==> config.mk <==
export PLATFORM = asap7
export DESIGN_NAME = fifo_wr_arbiter
export DESIGN_NICKNAME = d
export VERILOG_FILES = /design/src/rtl/fifo_arb_pkg.sv /design/src/rtl/fifo_rr_pick.sv /design/src/rtl/fifo_wr_arbiter.sv
export SDC_FILE = /design/constraint.sdc
export NUM_CORES = 1
export LEC_CHECK = 0
export BUFFER_PORTS_ARGS = -buffer_cell BUFx2_ASAP7_75t_R
export CORE_ASPECT_RATIO = 1.25
export CORE_UTILIZATION = 46
export CORNER = BC
export DETAILED_ROUTE_END_ITERATION = 7
export HOLD_SLACK_MARGIN = 8.0
export PLACE_DENSITY = 0.87
export RECOVER_POWER = 100
export SYNTH_ARGS = -nofsm -noshare
export SYNTH_HDL_FRONTEND = slang
export SYNTH_SLANG_ARGS = --single-unit
==> constraint.sdc <==
# times in ps, capacitances in fF
create_clock -name clk -period 800 [get_ports clk]
set_input_delay 120 -clock clk [delete_from_list [all_inputs] [get_ports clk]]
set_output_delay 120 -clock clk [all_outputs]
set_load 3 [all_outputs]
==> src/rtl/fifo_arb_pkg.sv <==
// Shared types and helpers for the async-FIFO write-side arbiter.
package fifo_arb_pkg;

    typedef enum logic {
        ARB_IDLE = 1'b0,
        ARB_LOCK = 1'b1
    } arb_state_t;

    localparam int ARB_MAX_N = 16;

    // Index width for n requesters, never below one bit.
    function automatic int idx_w(input int n);
        return (n <= 2) ? 1 : $clog2(n);
    endfunction

endpackage

==> src/rtl/fifo_rr_pick.sv <==
// Combinational rotating-priority encoder: first set bit of req at or above ptr,
// wrapping from N-1 back to 0.
module fifo_rr_pick
    import fifo_arb_pkg::*;
#(
    parameter int N  = 4,
    parameter int IW = idx_w(N)
) (
    input  logic [N-1:0]  req,
    input  logic [IW-1:0] ptr,
    output logic [IW-1:0] gnt_id,
    output logic          gnt_vld
);

    logic [2*N-1:0] req_dbl;
    logic [N-1:0]   req_rot;

    function automatic int wrap_idx(input int a);
        return (a >= N) ? a - N : a;
    endfunction

    // Rotating the doubled vector puts the highest-priority requester at bit 0.
    always_comb begin
        req_dbl = {req, req};
        req_rot = N'(req_dbl >> ptr);
        gnt_id  = '0;
        gnt_vld = 1'b0;
        for (int k = 0; k < N; k++) begin
            if (!gnt_vld && req_rot[k]) begin
                gnt_vld = 1'b1;
                gnt_id  = IW'(wrap_idx(int'(ptr) + k));
            end
        end
    end

endmodule

==> src/rtl/fifo_wr_arbiter.sv <==
// Packet-granular round-robin arbiter driving the async FIFO write port.
// Optional per-requester beat counters are enabled by FIFO_WR_ARB_CNT_EN.
module fifo_wr_arbiter
    import fifo_arb_pkg::*;
#(
    parameter int N  = 4,
    parameter int DW = 16
`ifdef FIFO_WR_ARB_CNT_EN
    , parameter int CNTW = 16
`endif
    , localparam int IW = idx_w(N)
) (
    input  logic            clk,
    input  logic            rst_n,
    input  logic [N-1:0]    req_valid,
    input  logic [N*DW-1:0] req_data,
    input  logic [N-1:0]    req_last,
    output logic [N-1:0]    req_ready,
    input  logic            wfull,
    output logic            winc,
    output logic [DW-1:0]   wdata,
    output logic [IW-1:0]   grant_id,
    output logic            busy
`ifdef FIFO_WR_ARB_CNT_EN
    , input  logic [IW-1:0]   cnt_sel,
    input  logic              cnt_clr,
    output logic [CNTW-1:0]   cnt_val
`endif
);

    arb_state_t    state, state_d;
    logic [IW-1:0] owner, owner_d;
    logic [IW-1:0] rr_ptr, rr_ptr_d;
    logic [IW-1:0] pick_id;
    logic          pick_vld;
    logic [IW-1:0] gnt;
    logic          gnt_vld;
    logic          sel_valid;
    logic          sel_last;

    fifo_rr_pick #(.N(N), .IW(IW)) u_pick (
        .req     (req_valid),
        .ptr     (rr_ptr),
        .gnt_id  (pick_id),
        .gnt_vld (pick_vld)
    );

    // Handshake: a beat moves when req_valid[g] & req_ready[g]; req_ready is
    // !wfull for the grantee only, so winc is exactly that product.
    always_comb begin
        gnt       = (state == ARB_LOCK) ? owner : pick_id;
        gnt_vld   = rst_n && ((state == ARB_LOCK) || pick_vld);
        sel_valid = 1'b0;
        sel_last  = 1'b0;
        wdata     = '0;
        req_ready = '0;
        for (int i = 0; i < N; i++) begin
            if (gnt_vld && (gnt == IW'(i))) begin
                sel_valid    = req_valid[i];
                sel_last     = req_last[i];
                wdata        = req_data[i*DW +: DW];
                req_ready[i] = !wfull;
            end
        end
        winc     = sel_valid && !wfull;
        grant_id = gnt_vld ? gnt : '0;
    end

    always_comb begin
        state_d  = state;
        owner_d  = owner;
        rr_ptr_d = rr_ptr;
        if (winc) begin
            if (sel_last) begin
                state_d  = ARB_IDLE;
                rr_ptr_d = (gnt == IW'(N - 1)) ? '0 : gnt + IW'(1);
            end else if (state == ARB_IDLE) begin
                state_d = ARB_LOCK;
                owner_d = gnt;
            end
        end
    end

    always_ff @(posedge clk or negedge rst_n) begin
        if (!rst_n) begin
            state  <= ARB_IDLE;
            owner  <= '0;
            rr_ptr <= '0;
        end else begin
            state  <= state_d;
            owner  <= owner_d;
            rr_ptr <= rr_ptr_d;
        end
    end

    assign busy = (state == ARB_LOCK);

`ifdef FIFO_WR_ARB_CNT_EN
    logic [CNTW-1:0] cnt [N];

    // Clear takes priority over a same-cycle increment; counters stick at all-ones.
    always_ff @(posedge clk or negedge rst_n) begin
        if (!rst_n) begin
            for (int i = 0; i < N; i++) cnt[i] <= '0;
        end else if (cnt_clr) begin
            for (int i = 0; i < N; i++) cnt[i] <= '0;
        end else begin
            for (int i = 0; i < N; i++) begin
                if (winc && (gnt == IW'(i)) && (cnt[i] != '1)) begin
                    cnt[i] <= cnt[i] + CNTW'(1);
                end
            end
        end
    end

    always_comb begin
        cnt_val = '0;
        for (int i = 0; i < N; i++) begin
            if (cnt_sel == IW'(i)) cnt_val = cnt[i];
        end
    end
`endif

endmodule

=== After elaboration in Yosys (flattened, before gate mapping) ===
Cells that the tools add are included.

* Flip-flop bits (word level): 5
* Output and inout bits: 24
* Word-level logic and storage cells: 70

* Add/subtract/negate cells: 8
* Magnitude comparators: 4
* Equal/unequal tests: 3
* Shift operators: 1
* Muxes and demuxes: 32
* Bitwise logic cells: 2
* Reductions and logical operators: 17

{| class="wikitable"
|+ Operators with widths
! kind !! count
|-
| 16-bit 2-to-1 mux || 4
|-
| 2-bit 2-to-1 mux || 11
|-
| 1-bit 2-to-1 mux || 17
|-
| 3-bit greater-or-equal comparator, second input constant || 3
|-
| 1-bit logical AND || 9
|-
| 8-bit by 2-bit right shift with 4-bit output || 1
|-
| 2-bit by 1-bit subtractor with 2-bit output, second input constant || 4
|-
| 2-bit by 2-bit adder with 3-bit output, second input constant || 2
|-
| 2-bit equality test, second input constant || 2
|-
| 1-bit logical NOT || 4
|-
| 2-bit by 1-bit adder with 3-bit output, second input constant || 1
|-
| 2-bit by 3-bit greater-or-equal comparator with 1-bit output, second input constant || 1
|-
| 3-bit AND reduction || 1
|-
| 2-bit by 1-bit adder with 2-bit output, second input constant || 1
|-
| 2-bit by 1-bit equality test with 1-bit output, second input constant || 1
|-
| 2-bit logical NOT || 1
|-
| 1-bit NOT || 2
|-
| 2-bit AND reduction || 1
|-
| 1-bit logical OR || 1
|}

=== Longest topological paths before layout ===
Gate-level depths: netlist of run 1.

* Word-level depth: 20
* Mapped depth: 10

=== Cells and area by module ===
Synthesis of run 1 repeated with hierarchy kept, for this count alone.

* Cells, all modules: 128
* Area total of the unflattened synthesis: 14.536 µm²

{| class="wikitable"
|+ By module, submodules not included
! module !! times used !! cells each !! area each (µm²) !! sequential area each (µm²)
|-
| fifo_wr_arbiter || 1 || 113 || 13.137 || 1.895
|-
| fifo_rr_pick || 1 || 15 || 1.400 || 0.000
|}

=== Least setup slack after synthesis of run 1 ===
No wires, ideal clock.

* Path kind: in2out
* Start point: input req_valid[2]
* End point: output wdata[10]
* Arrival: 303.5 ps
* Required time: 680.0 ps
* Setup slack: 376.5 ps
* Cell stages on the path: 9
* Path buffers: 3
* Cells stage by stage: BUFx6f OR4x1 OA21x2 OA21x2 OA31x2 BUFx3 BUFx3 AO32x1 AO221x1

* Longest elaborated chain between the ends: 18

{| class="wikitable"
|+ RTL lines
! item !! RTL line !! source
|-
| start, declared || fifo_wr_arbiter.sv:15 || <nowiki>input logic [N-1:0] req_valid,</nowiki>
|-
| 8-bit by 2-bit right shift with 4-bit output (*) || fifo_rr_pick.sv:25 || <nowiki>req_rot = N'(req_dbl >> ptr);</nowiki>
|-
| 1-bit 2-to-1 mux || fifo_rr_pick.sv:29 || <nowiki>if (!gnt_vld && req_rot[k]) begin</nowiki>
|-
| 1-bit logical NOT || fifo_rr_pick.sv:29 ||
|-
| 1-bit logical AND || fifo_rr_pick.sv:29 ||
|-
| 1-bit 2-to-1 mux || fifo_rr_pick.sv:29 ||
|-
| 1-bit logical NOT || fifo_rr_pick.sv:29 ||
|-
| 1-bit logical AND || fifo_rr_pick.sv:29 ||
|-
| 1-bit 2-to-1 mux || fifo_rr_pick.sv:29 ||
|-
| 1-bit logical NOT || fifo_rr_pick.sv:29 ||
|-
| 1-bit logical AND || fifo_rr_pick.sv:29 ||
|-
| 2-bit 2-to-1 mux / 1-bit 2-to-1 mux (equally long branches) || fifo_rr_pick.sv:29 ||
|-
| 2-bit 2-to-1 mux / 1-bit logical OR (equally long branches) || fifo_wr_arbiter.sv:51, fifo_wr_arbiter.sv:52 ||
|-
| 2-bit logical NOT / 1-bit logical AND (equally long branches) || fifo_wr_arbiter.sv:58, fifo_wr_arbiter.sv:52 ||
|-
| 1-bit logical AND || fifo_wr_arbiter.sv:58 || <nowiki>if (gnt_vld && (gnt == IW'(i))) begin</nowiki>
|-
| 16-bit 2-to-1 mux (3 in series) || fifo_wr_arbiter.sv:58 ||
|-
| 16-bit 2-to-1 mux (*) || fifo_wr_arbiter.sv:58 ||
|-
| end, declared || fifo_wr_arbiter.sv:21 || <nowiki>output logic [DW-1:0] wdata,</nowiki>
|}

Every way passes the cells marked *; elsewhere a longest branch is shown, timed or not.

=== Worst setup path in the final report of run 1 ===
* Start point: input req_valid[2]
* End point: output wdata[11]

The elaborated chain is that of the path after synthesis.

==> results of run 1 <==
==> area by class of cell <==
type / count / area [µm²]
tie: 5 / 0.219
clock buffer: 4 / 0.292
inverter: 10 / 0.452
timing repair buffer: 98 / 7.14
multi-input combinational: 112 / 13.3
sequential: 5 / 1.90
fill: 200 / 10.2
tap: 48 / 1.40
==> worst max-delay path: cells and delay by family <==
family | cells | cell delay, ps
AOI/OAI and AO/OA | 4 | 104
buffers and inverters | 3 | 58
and+or+nand+nor | 2 | 83
==> stage by stage <==
step                      power [W]  hold WS, ps  instances  setup slack (ps)
after floorplan            0.000176         40.2        145               376
after global placement     0.000214         43.6        278               345
after detailed placement   0.000216         44.3        278               343
after CTS                  0.000227         44.4        282               343
after global routing       0.000232         47.0        282               303
final                      0.000224         44.1        282               309
==> registers in the layout, summed over array words and instances, names as in the netlist <==
| signal | count |
|---|---|
| busy | 1 |
| owner | 2 |
| rr_ptr | 2 |
==> per-layer routing <==
metal  share of wire  wire, µm  up-vias  track usage
M1                 -         -      764            -
M2              0.34       199     1030        0.213
M3              0.48       280      197        0.217
M4              0.12        72       40       0.0289
M5             0.058        34        0       0.0407
M6                 0         0        0            0
M7                 0         0        -            0
==> power breakdown <==
group	internal, W	switching (W)	total, W	leakage, nW
combinational	0.0000877	0.0000999	0.000188	13.1
clock	0.00000654	0.00000390	0.0000104	0.174
sequential	0.0000162	0.0000101	0.0000263	0.598
total	0.000110	0.000114	0.000224	13.8
==> worst paths after layout <==
| check | cells past startpoint | slack (ps) | endpoint | from |
|---|---|---|---|---|
| setup / recovery | 9 | 309 | wdata[11] | req_valid[2] |
| hold / removal | 1 | 44 | owner[0] | owner[0] |
| setup reg to reg | 8 | 504 | rr_ptr[0] | busy |
| hold reg to reg | 1 | 44 | owner[0] | owner[0] |
| max in group asynchronous | 1 | 701 | owner[0] | rst_n |
| min in group asynchronous | 1 | 88 | rr_ptr[1] | rst_n |
==> synthesized netlist by cell type, types with 2 or more instances <==
cell         number  area, µm²
AND2x2            5      0.437
AND2x4            2      0.292
AND3x1            9      0.787
AND4x1            8      0.816
AO21x1            2      0.175
AO21x2            2      0.204
AO221x1          18       2.62
AO31x2            2      0.467
AO32x1           16       1.87
AOI21x1           2      0.233
BUFx2             5      0.365
BUFx3             4      0.350
BUFx6f            3      0.437
DFFASRHQNx1       5       1.90
INVx1             6      0.262
INVx2             3      0.175
NAND2x1           2      0.175
NAND3x1           3      0.481
NOR2x1            7      0.612
OA211x2           2      0.233
OA21x2           11       1.12
OA31x2            4      0.875
OAI21x1           2      0.233
OR3x1             3      0.262
OR4x1             4      0.408
==> kinds of logic after synthesis <==
| logic type | after synthesis |
|---|---|
| AO/OA/AOI/OAI | 63 |
| other | 1 |
| XOR/XNOR | 1 |
| AND/OR/NAND/NOR | 48 |
| flip-flops | 5 |
| buffers and inverters | 23 |
==> flow_summary.json, run 1 <==
{
  "status": "completed",
  "post-dp-hpwl_um": 509,
  "synth_seq_area_share": 0.111,
  "areaGrowthSynthToFinish_pct": 44.4,
  "wire_per_inst_um": 2.08,
  "synth_xor_area_frac": 0.00936,
  "diodes": 0,
  "slew_viol_final": 0,
  "clock-sinks": 5,
  "num_io_pins": 99,
  "dr.pass1.iters": 4,
  "layout_commonest_cell": "BUFx2",
  "crit_top_cell": "BUFx2",
  "synth-adder-area-share": 0,
  "cts-htree-levels": 1,
  "ir_worst_vdd_mv": 2.73,
  "drv_cap": 0,
  "cp.required_ps": 680,
  "die-area_um2": 65.8,
  "path_cells": "BUFx2, INVx1, OA211x2, OA31x2, OR3x1, AND2x2, AO32x1, AO221x1, BUFx2",
  "synth.ff_latch_count": 5,
  "clock_skew_ps": 1.13,
  "p_leak_nw": 13.8,
  "hold_path_class": "register to register",
  "drive_gt1_frac": 0.577,
  "grtUsageTotal": 0.103,
  "fmax_mhz": 2040,
  "synth_ff_type": "DFFASRHQNx1",
  "numPortBuffers": 98,
  "finalCritPeriodShare": 0.614,
  "layout.nets": 310,
  "clk_latency_ps": 26,
  "overflow": 0,
  "via_per_inst": 7.20,
  "timing_worst_setup_path_type": "input pin to output pin",
  "yosysWarnings": 1,
  "cts_buffers": 3,
  "worstPathMaxFanout": 16,
  "coreArea_um2": 35.0,
  "cts.clk_slew.worst_paths_ps": 9,
  "gp_congestion": 0.547,
  "critPathSlowestCell": "OR3x1",
  "place_area_um2": 24.6,
  "final.setup.tns_ps": 0,
  "syn_area_per_cell_um2": 0.121,
  "cp-start-kind": "input pin",
  "vias": 2031,
  "final_cell_mix": "102 x BUFx2, 18 x AO221x1, 16 x AO32x1",
  "hold_violations": 0,
  "yosys.area_share.simple": 0.285,
  "synth_comb_area_leader": "compound AO/OA/AOI/OAI gates",
  "setup_viol_count_final": 0,
  "drt-initial-drc-count": 81,
  "power_density_nw_per_um2": 9070,
  "critPathMaxStageDelay_ps": 44,
  "drt.antenna.violating_nets": 0,
  "cts_hold_buf": 0,
  "die_x_um": 7.46,
  "initial_core_util": 0.490,
  "end_kind": "output pin",
  "grt_pass1_wl_um": 884,
  "row_count": 24,
  "cts_tree": "built",
  "finish.utilization": 0.707,
  "worst_pin_slew_ps": 90.2,
  "grt_max_degree": 23,
  "synth_compound_gate_area_share": 0.489,
  "syn-cell-area_um2": 17.1,
  "cts_root_buffer": "BUFx2",
  "cp.arrival_ps": 371,
  "synthCells": 141,
  "cts_resized": 0,
  "synth_cell_types": 36,
  "grt_pass1_vias": 1852,
  "drc": 0,
  "cts_setup_buffers": 0,
  "die_h_um": 8.82,
  "min_period_ps": 491,
  "relSlewSlack": 0.718,
  "clockBufferDepth": 2,
  "synth-async-reset-ratio": 1.00,
  "rsz0062_at_grt": "false",
  "final_area_um2": 24.7,
  "wirelength_um": 587
}
(Power assumes the default switching activity.)
==> inputs of run 2 (changes only) <==
--- a/config.mk
+++ b/config.mk
@@ -7,11 +7,11 @@
 export LEC_CHECK = 0
 export BUFFER_PORTS_ARGS = -buffer_cell BUFx2_ASAP7_75t_R
 export CORE_ASPECT_RATIO = 1.25
-export CORE_UTILIZATION = 46
+export CORE_UTILIZATION = 43
 export CORNER = BC
 export DETAILED_ROUTE_END_ITERATION = 7
 export HOLD_SLACK_MARGIN = 8.0
-export PLACE_DENSITY = 0.87
+export PLACE_DENSITY = 0.83
 export RECOVER_POWER = 100
 export SYNTH_ARGS = -nofsm -noshare
 export SYNTH_HDL_FRONTEND = slang
==> constraint.sdc (replaced) <==
# times in ps, capacitances in fF
create_clock -name clk -period 510 [get_ports clk]
set_input_delay 76.5 -clock clk [delete_from_list [all_inputs] [get_ports clk]]
set_output_delay 76.5 -clock clk [all_outputs]
set_load 3 [all_outputs]
==> run 2 against run 1 <==
Via count fell by 0.84%. Total power grew 56%. Non-clock buffer count stayed put. Count of clock-buffer cells in the layout unchanged. Flip-flop and latch count stayed put. Die area up 5.2%. Highest routed layer unchanged. Clock skew grew 0.24 ps. Utilization decreased by 5.2 points. Cell count rose by 0.71%. Critical path depth down 1. Setup slack worse by 190 ps.
==> flow_summary.json, run 2 (synthesis results as in run 1) <==
{
  "status": "completed",
  "clk_latency_ps": 27,
  "worst_pin_slew_ps": 89.7,
  "clock-sinks": 5,
  "cts_setup_buffers": 0,
  "setup_viol_count_final": 0,
  "rsz0062_at_grt": "false",
  "relSlewSlack": 0.720,
  "cts.clk_slew.worst_paths_ps": 9,
  "num_io_pins": 99,
  "row_count": 25,
  "diodes": 0,
  "drv_cap": 0,
  "drt-initial-drc-count": 57,
  "die_h_um": 9.06,
  "clock_skew_ps": 1.37,
  "cp.arrival_ps": 316,
  "cts_root_buffer": "BUFx2",
  "grt_pass1_wl_um": 885,
  "post-dp-hpwl_um": 502,
  "clockBufferDepth": 2,
  "drt.antenna.violating_nets": 0,
  "areaGrowthSynthToFinish_pct": 44.9,
  "slew_viol_final": 0,
  "hold_path_class": "input pin to asynchronous set/reset pin",
  "fmax_mhz": 2550,
  "cp.required_ps": 434,
  "cts_resized": 0,
  "numPortBuffers": 98,
  "holdWs_ps": 44.5,
  "drive_gt1_frac": 0.581,
  "wirelength_um": 590,
  "grt_max_degree": 23,
  "die_x_um": 7.65,
  "dr.pass1.iters": 4,
  "cts_hold_buf": 0,
  "grt_pass1_vias": 1802,
  "final_cell_mix": "102 x BUFx2, 18 x AO221x1, 16 x AO32x1",
  "initial_core_util": 0.452,
  "cp-start-kind": "register",
  "finalCritPeriodShare": 0.770,
  "power_density_nw_per_um2": 14100,
  "cts-htree-levels": 1,
  "final.setup.tns_ps": 0,
  "p_leak_nw": 13.8,
  "drc": 0,
  "timing_worst_setup_path_type": "register to output pin",
  "layout.nets": 310,
  "worstPathMaxFanout": 16,
  "wire_per_inst_um": 2.08,
  "gp_congestion": 0.521,
  "layout_commonest_cell": "BUFx2",
  "die-area_um2": 69.2,
  "ir_worst_vdd_mv": 4.33,
  "cts_buffers": 3,
  "end_kind": "output pin",
  "grtUsageTotal": 0.0995,
  "hold_violations": 0,
  "vias": 2014,
  "min_period_ps": 393,
  "overflow": 0,
  "coreArea_um2": 37.9,
  "via_per_inst": 7.09,
  "cts_tree": "built"
}
-- run 2: area by class of cell --
cell class | instances | area, µm²
clock buffer | 4 | 0.292
fill | 247 | 13.1
inverter | 10 | 0.496
multi-input combinational | 112 | 13.3
sequential | 5 | 1.90
tap | 50 | 1.46
tie | 5 | 0.219
timing repair buffer | 98 | 7.14
-- run 2: path summary, 6_finish.rpt --
path / endpoint / start / cells past startpoint / slack (ps)
worst min-delay path: owner[1] / rst_n / 1 / 45
worst min register to register: owner[0] / owner[0] / 1 / 45
worst max-delay path: wdata[4] / rr_ptr[1] / 8 / 117
worst max register to register: rr_ptr[1] / busy / 8 / 214
min in group clk: owner[0] / owner[0] / 1 / 45
max in group asynchronous: busy / rst_n / 1 / 454
-- run 2: where the power goes --
| part | internal [W] | switching (W) |
|---|---|---|
| Clock | 0.0000103 | 0.00000626 |
| Sequential | 0.0000254 | 0.0000158 |
| Combinational | 0.000137 | 0.000155 |
| Total | 0.000173 | 0.000177 |
-- run 2: routing by layer --
layer	part of all wire	GRT usage	routed length, µm
M3	0.43	0.191	254
M5	0.015	0.0167	9
M6	0	0	0
M2	0.33	0.223	193
M7	0	0	0
M4	0.22	0.0519	132
-- run 2: worst max-delay path, stage by stage (launching register included) --
cell	delay [ps]
DFFASRHQNx1	57
INVx1	27
AO21x1	21
AOI221x1	24
OR3x1	49
AND2x2	38
AO32x1	28
AO221x1	23
BUFx2	18
-- run 2: through the flow --
step / utilization / cell area (µm²) / power (W) / worst slack, ps / cells
2_1_floorplan: - / 17.3 / 0.000277 / 173 / 145
3_3_place_gp: 0.650 / 24.6 / 0.000336 / 142 / 280
3_5_place_dp: 0.650 / 24.6 / 0.000337 / 139 / 280
4_1_cts: 0.658 / 24.9 / 0.000355 / 134 / 284
5_1_grt: 0.655 / 24.8 / 0.000363 / 107 / 284
6_report: 0.655 / 24.8 / 0.000350 / 117 / 284
==> inputs of run 3 (changes only) <==
--- a/config.mk
+++ b/config.mk
@@ -7,11 +7,11 @@
 export LEC_CHECK = 0
 export BUFFER_PORTS_ARGS = -buffer_cell BUFx2_ASAP7_75t_R
 export CORE_ASPECT_RATIO = 1.25
-export CORE_UTILIZATION = 43
+export CORE_UTILIZATION = 39
 export CORNER = BC
 export DETAILED_ROUTE_END_ITERATION = 7
 export HOLD_SLACK_MARGIN = 8.0
-export PLACE_DENSITY = 0.83
+export PLACE_DENSITY = 0.79
 export RECOVER_POWER = 100
 export SYNTH_ARGS = -nofsm -noshare
 export SYNTH_HDL_FRONTEND = slang
==> constraint.sdc (replaced) <==
# times in ps, capacitances in fF
create_clock -name clk -period 332 [get_ports clk]
set_input_delay 49.8 -clock clk [delete_from_list [all_inputs] [get_ports clk]]
set_output_delay 49.8 -clock clk [all_outputs]
set_load 3 [all_outputs]
==> run 3 against run 2 <==
Via count shrank 3.2%. Non-clock buffer count grew 5. Sequential power up 25%. First-iteration DRC count shrank 53%. Sequential share of layout area down 0.22 points. Clock skew increased by 0.27 ps. Worst hold slack got worse by 28 ps. Critical path depth stayed put. Largest power group unchanged.
==> flow_summary.json, run 3 (synthesis results as in run 1) <==
{
  "clock_skew_ps": 1.64,
  "cts_root_buffer": "BUFx2",
  "clock-sinks": 5,
  "areaGrowthSynthToFinish_pct": 49.3,
  "wirelength_um": 581,
  "row_count": 27,
  "drt-initial-drc-count": 27,
  "layout_commonest_cell": "BUFx2",
  "timing_worst_setup_path_type": "register to output pin",
  "gp_congestion": 0.596,
  "p_sw_w": 0.000278,
  "critPathSlowestCell": "DFFASRHQNx1",
  "wl_m2_um": 179,
  "final.setup.tns_ps": 0,
  "worst_pin_slew_ps": 59.1,
  "clockBufferDepth": 2,
  "drt.antenna.violating_nets": 0,
  "initial_core_util": 0.399,
  "status": "completed",
  "num_io_pins": 99,
  "p_leak_nw": 14.4,
  "hold_violations": 0,
  "intPower_w": 0.000299,
  "fill_cells": 255,
  "wl_m3_um": 246,
  "r2r_cells": 9,
  "r2r_slack_ps": 67,
  "power_density_nw_per_um2": 22600,
  "worstPathMaxFanout": 16,
  "via_per_inst": 6.66,
  "die_h_um": 9.41,
  "cts.clk_slew.worst_paths_ps": 10,
  "p_seq_frac": 0.089,
  "drc": 0,
  "ir_worst_vdd_mv": 11.1,
  "dr.pass1.iters": 4,
  "fmax_mhz": 3130,
  "numPortBuffers": 98,
  "hold_path_class": "input pin to asynchronous set/reset pin",
  "holdWs_ps": 16.9,
  "rsz0062_at_grt": "false",
  "finalCritPeriodShare": 0.963,
  "cp.required_ps": 282,
  "cts_tree": "built",
  "grt_max_degree": 23,
  "wire_per_inst_um": 1.98,
  "slew_viol_final": 0,
  "drv_cap": 0,
  "cts_hold_buf": 0,
  "route.m4.wl_um": 141,
  "relSlewSlack": 0.815,
  "grtUsageTotal": 0.0903,
  "die-area_um2": 74.6,
  "drive_gt1_frac": 0.603,
  "cts_buffers": 3,
  "combPwrFrac": 0.837,
  "diodes": 0,
  "power_frac_clock": 0.074,
  "end_kind": "output pin",
  "overflow": 0,
  "grt_pass1_wl_um": 865,
  "final_cell_mix": "102 x BUFx2, 18 x AO221x1, 16 x AO32x1",
  "clk_latency_ps": 27,
  "r2r_start": "busy",
  "critPathMaxStageDelay_ps": 64,
  "cts_resized": 0,
  "path_cells": "BUFx3, OA21x2, OAI21x1, AND4x2, AND2x2, AO22x1, AO221x1, BUFx2",
  "post-dp-hpwl_um": 502,
  "coreArea_um2": 42.9,
  "layout.nets": 315,
  "setup_viol_count_final": 0,
  "cp-start-kind": "register",
  "die_x_um": 7.93,
  "vias": 1950,
  "r2r_end": "rr_ptr[1]",
  "grt_pass1_vias": 1823,
  "p_sw_frac": 0.482,
  "cp.arrival_ps": 270,
  "min_period_ps": 320,
  "cts-htree-levels": 1
}
## run 3: per-layer routing
| layer | track usage | up-vias | share of wire |
|---|---|---|---|
| M4 | 0.0499 | 16 | 0.24 |
| M3 | 0.171 | 177 | 0.42 |
| M5 | 0.0212 | 0 | 0.024 |
| M1 | - | 774 | - |
| M2 | 0.199 | 983 | 0.31 |
| M6 | 0 | 0 | 0 |
| M7 | 0 | - | 0 |
## run 3: through the flow
step	instances	area, µm²	total power [W]	util	worst slack, ps
2_1_floorplan	145	17.3	0.000425	-	47.5
3_3_place_gp	288	25.1	0.000535	0.585	29.5
3_5_place_dp	288	25.1	0.000537	0.585	28.6
4_1_cts	292	25.6	0.000580	0.596	0.776
5_1_grt	293	25.6	0.000599	0.596	2.25
6_report	293	25.6	0.000577	0.596	12.2
## run 3: how the worst max path moves through the flow
stage	end	slack, ps	cells past startpoint	from
after floorplan	wdata[10]	48	8	rr_ptr[1]
after global placement	wdata[5]	30	8	req_valid[2]
after detailed placement	wdata[9]	29	8	req_valid[2]
after CTS	wdata[9]	0.8	7	rr_ptr[0]
after global routing	wdata[6]	2	8	busy
final	wdata[6]	12	8	busy
## run 3: timing repair
action                                  in CTS  in global routing
endpoints found under the setup margin       0                 16
setup buffers                                0                  1
endpoints found under the hold margin        0                  0
## run 3: area by class of cell
cell class / count / area (µm²) / share of cell area
repair buffers: 103 / 7.57 / 0.296
tie cells: 5 / 0.219 / 0.00855
clock buffers: 4 / 0.452 / 0.0177
inverters: 10 / 0.510 / 0.0200
well taps: 54 / 1.57 / 0.0616
multi-input cells: 112 / 13.4 / 0.522
flip-flops and latches: 5 / 1.90 / 0.0741
## run 3: worst max-delay path: cells and delay by family (launching register included)
family	cells	cell delay, ps
DFF	1	64
AOI/OAI and AO/OA	4	63
buffers and inverters	2	46
and+or+nand+nor	2	67
## run 3: power groups by stage
stage,registers (W),logic (W),clock network (W)
6_report,0.0000516,0.000483,0.0000426
5_1_grt,0.0000529,0.000502,0.0000441
4_1_cts,0.0000560,0.000481,0.0000429
3_5_place_dp,0.0000565,0.000480,0
3_3_place_gp,0.0000562,0.000479,0
2_1_floorplan,0.0000542,0.000371,0
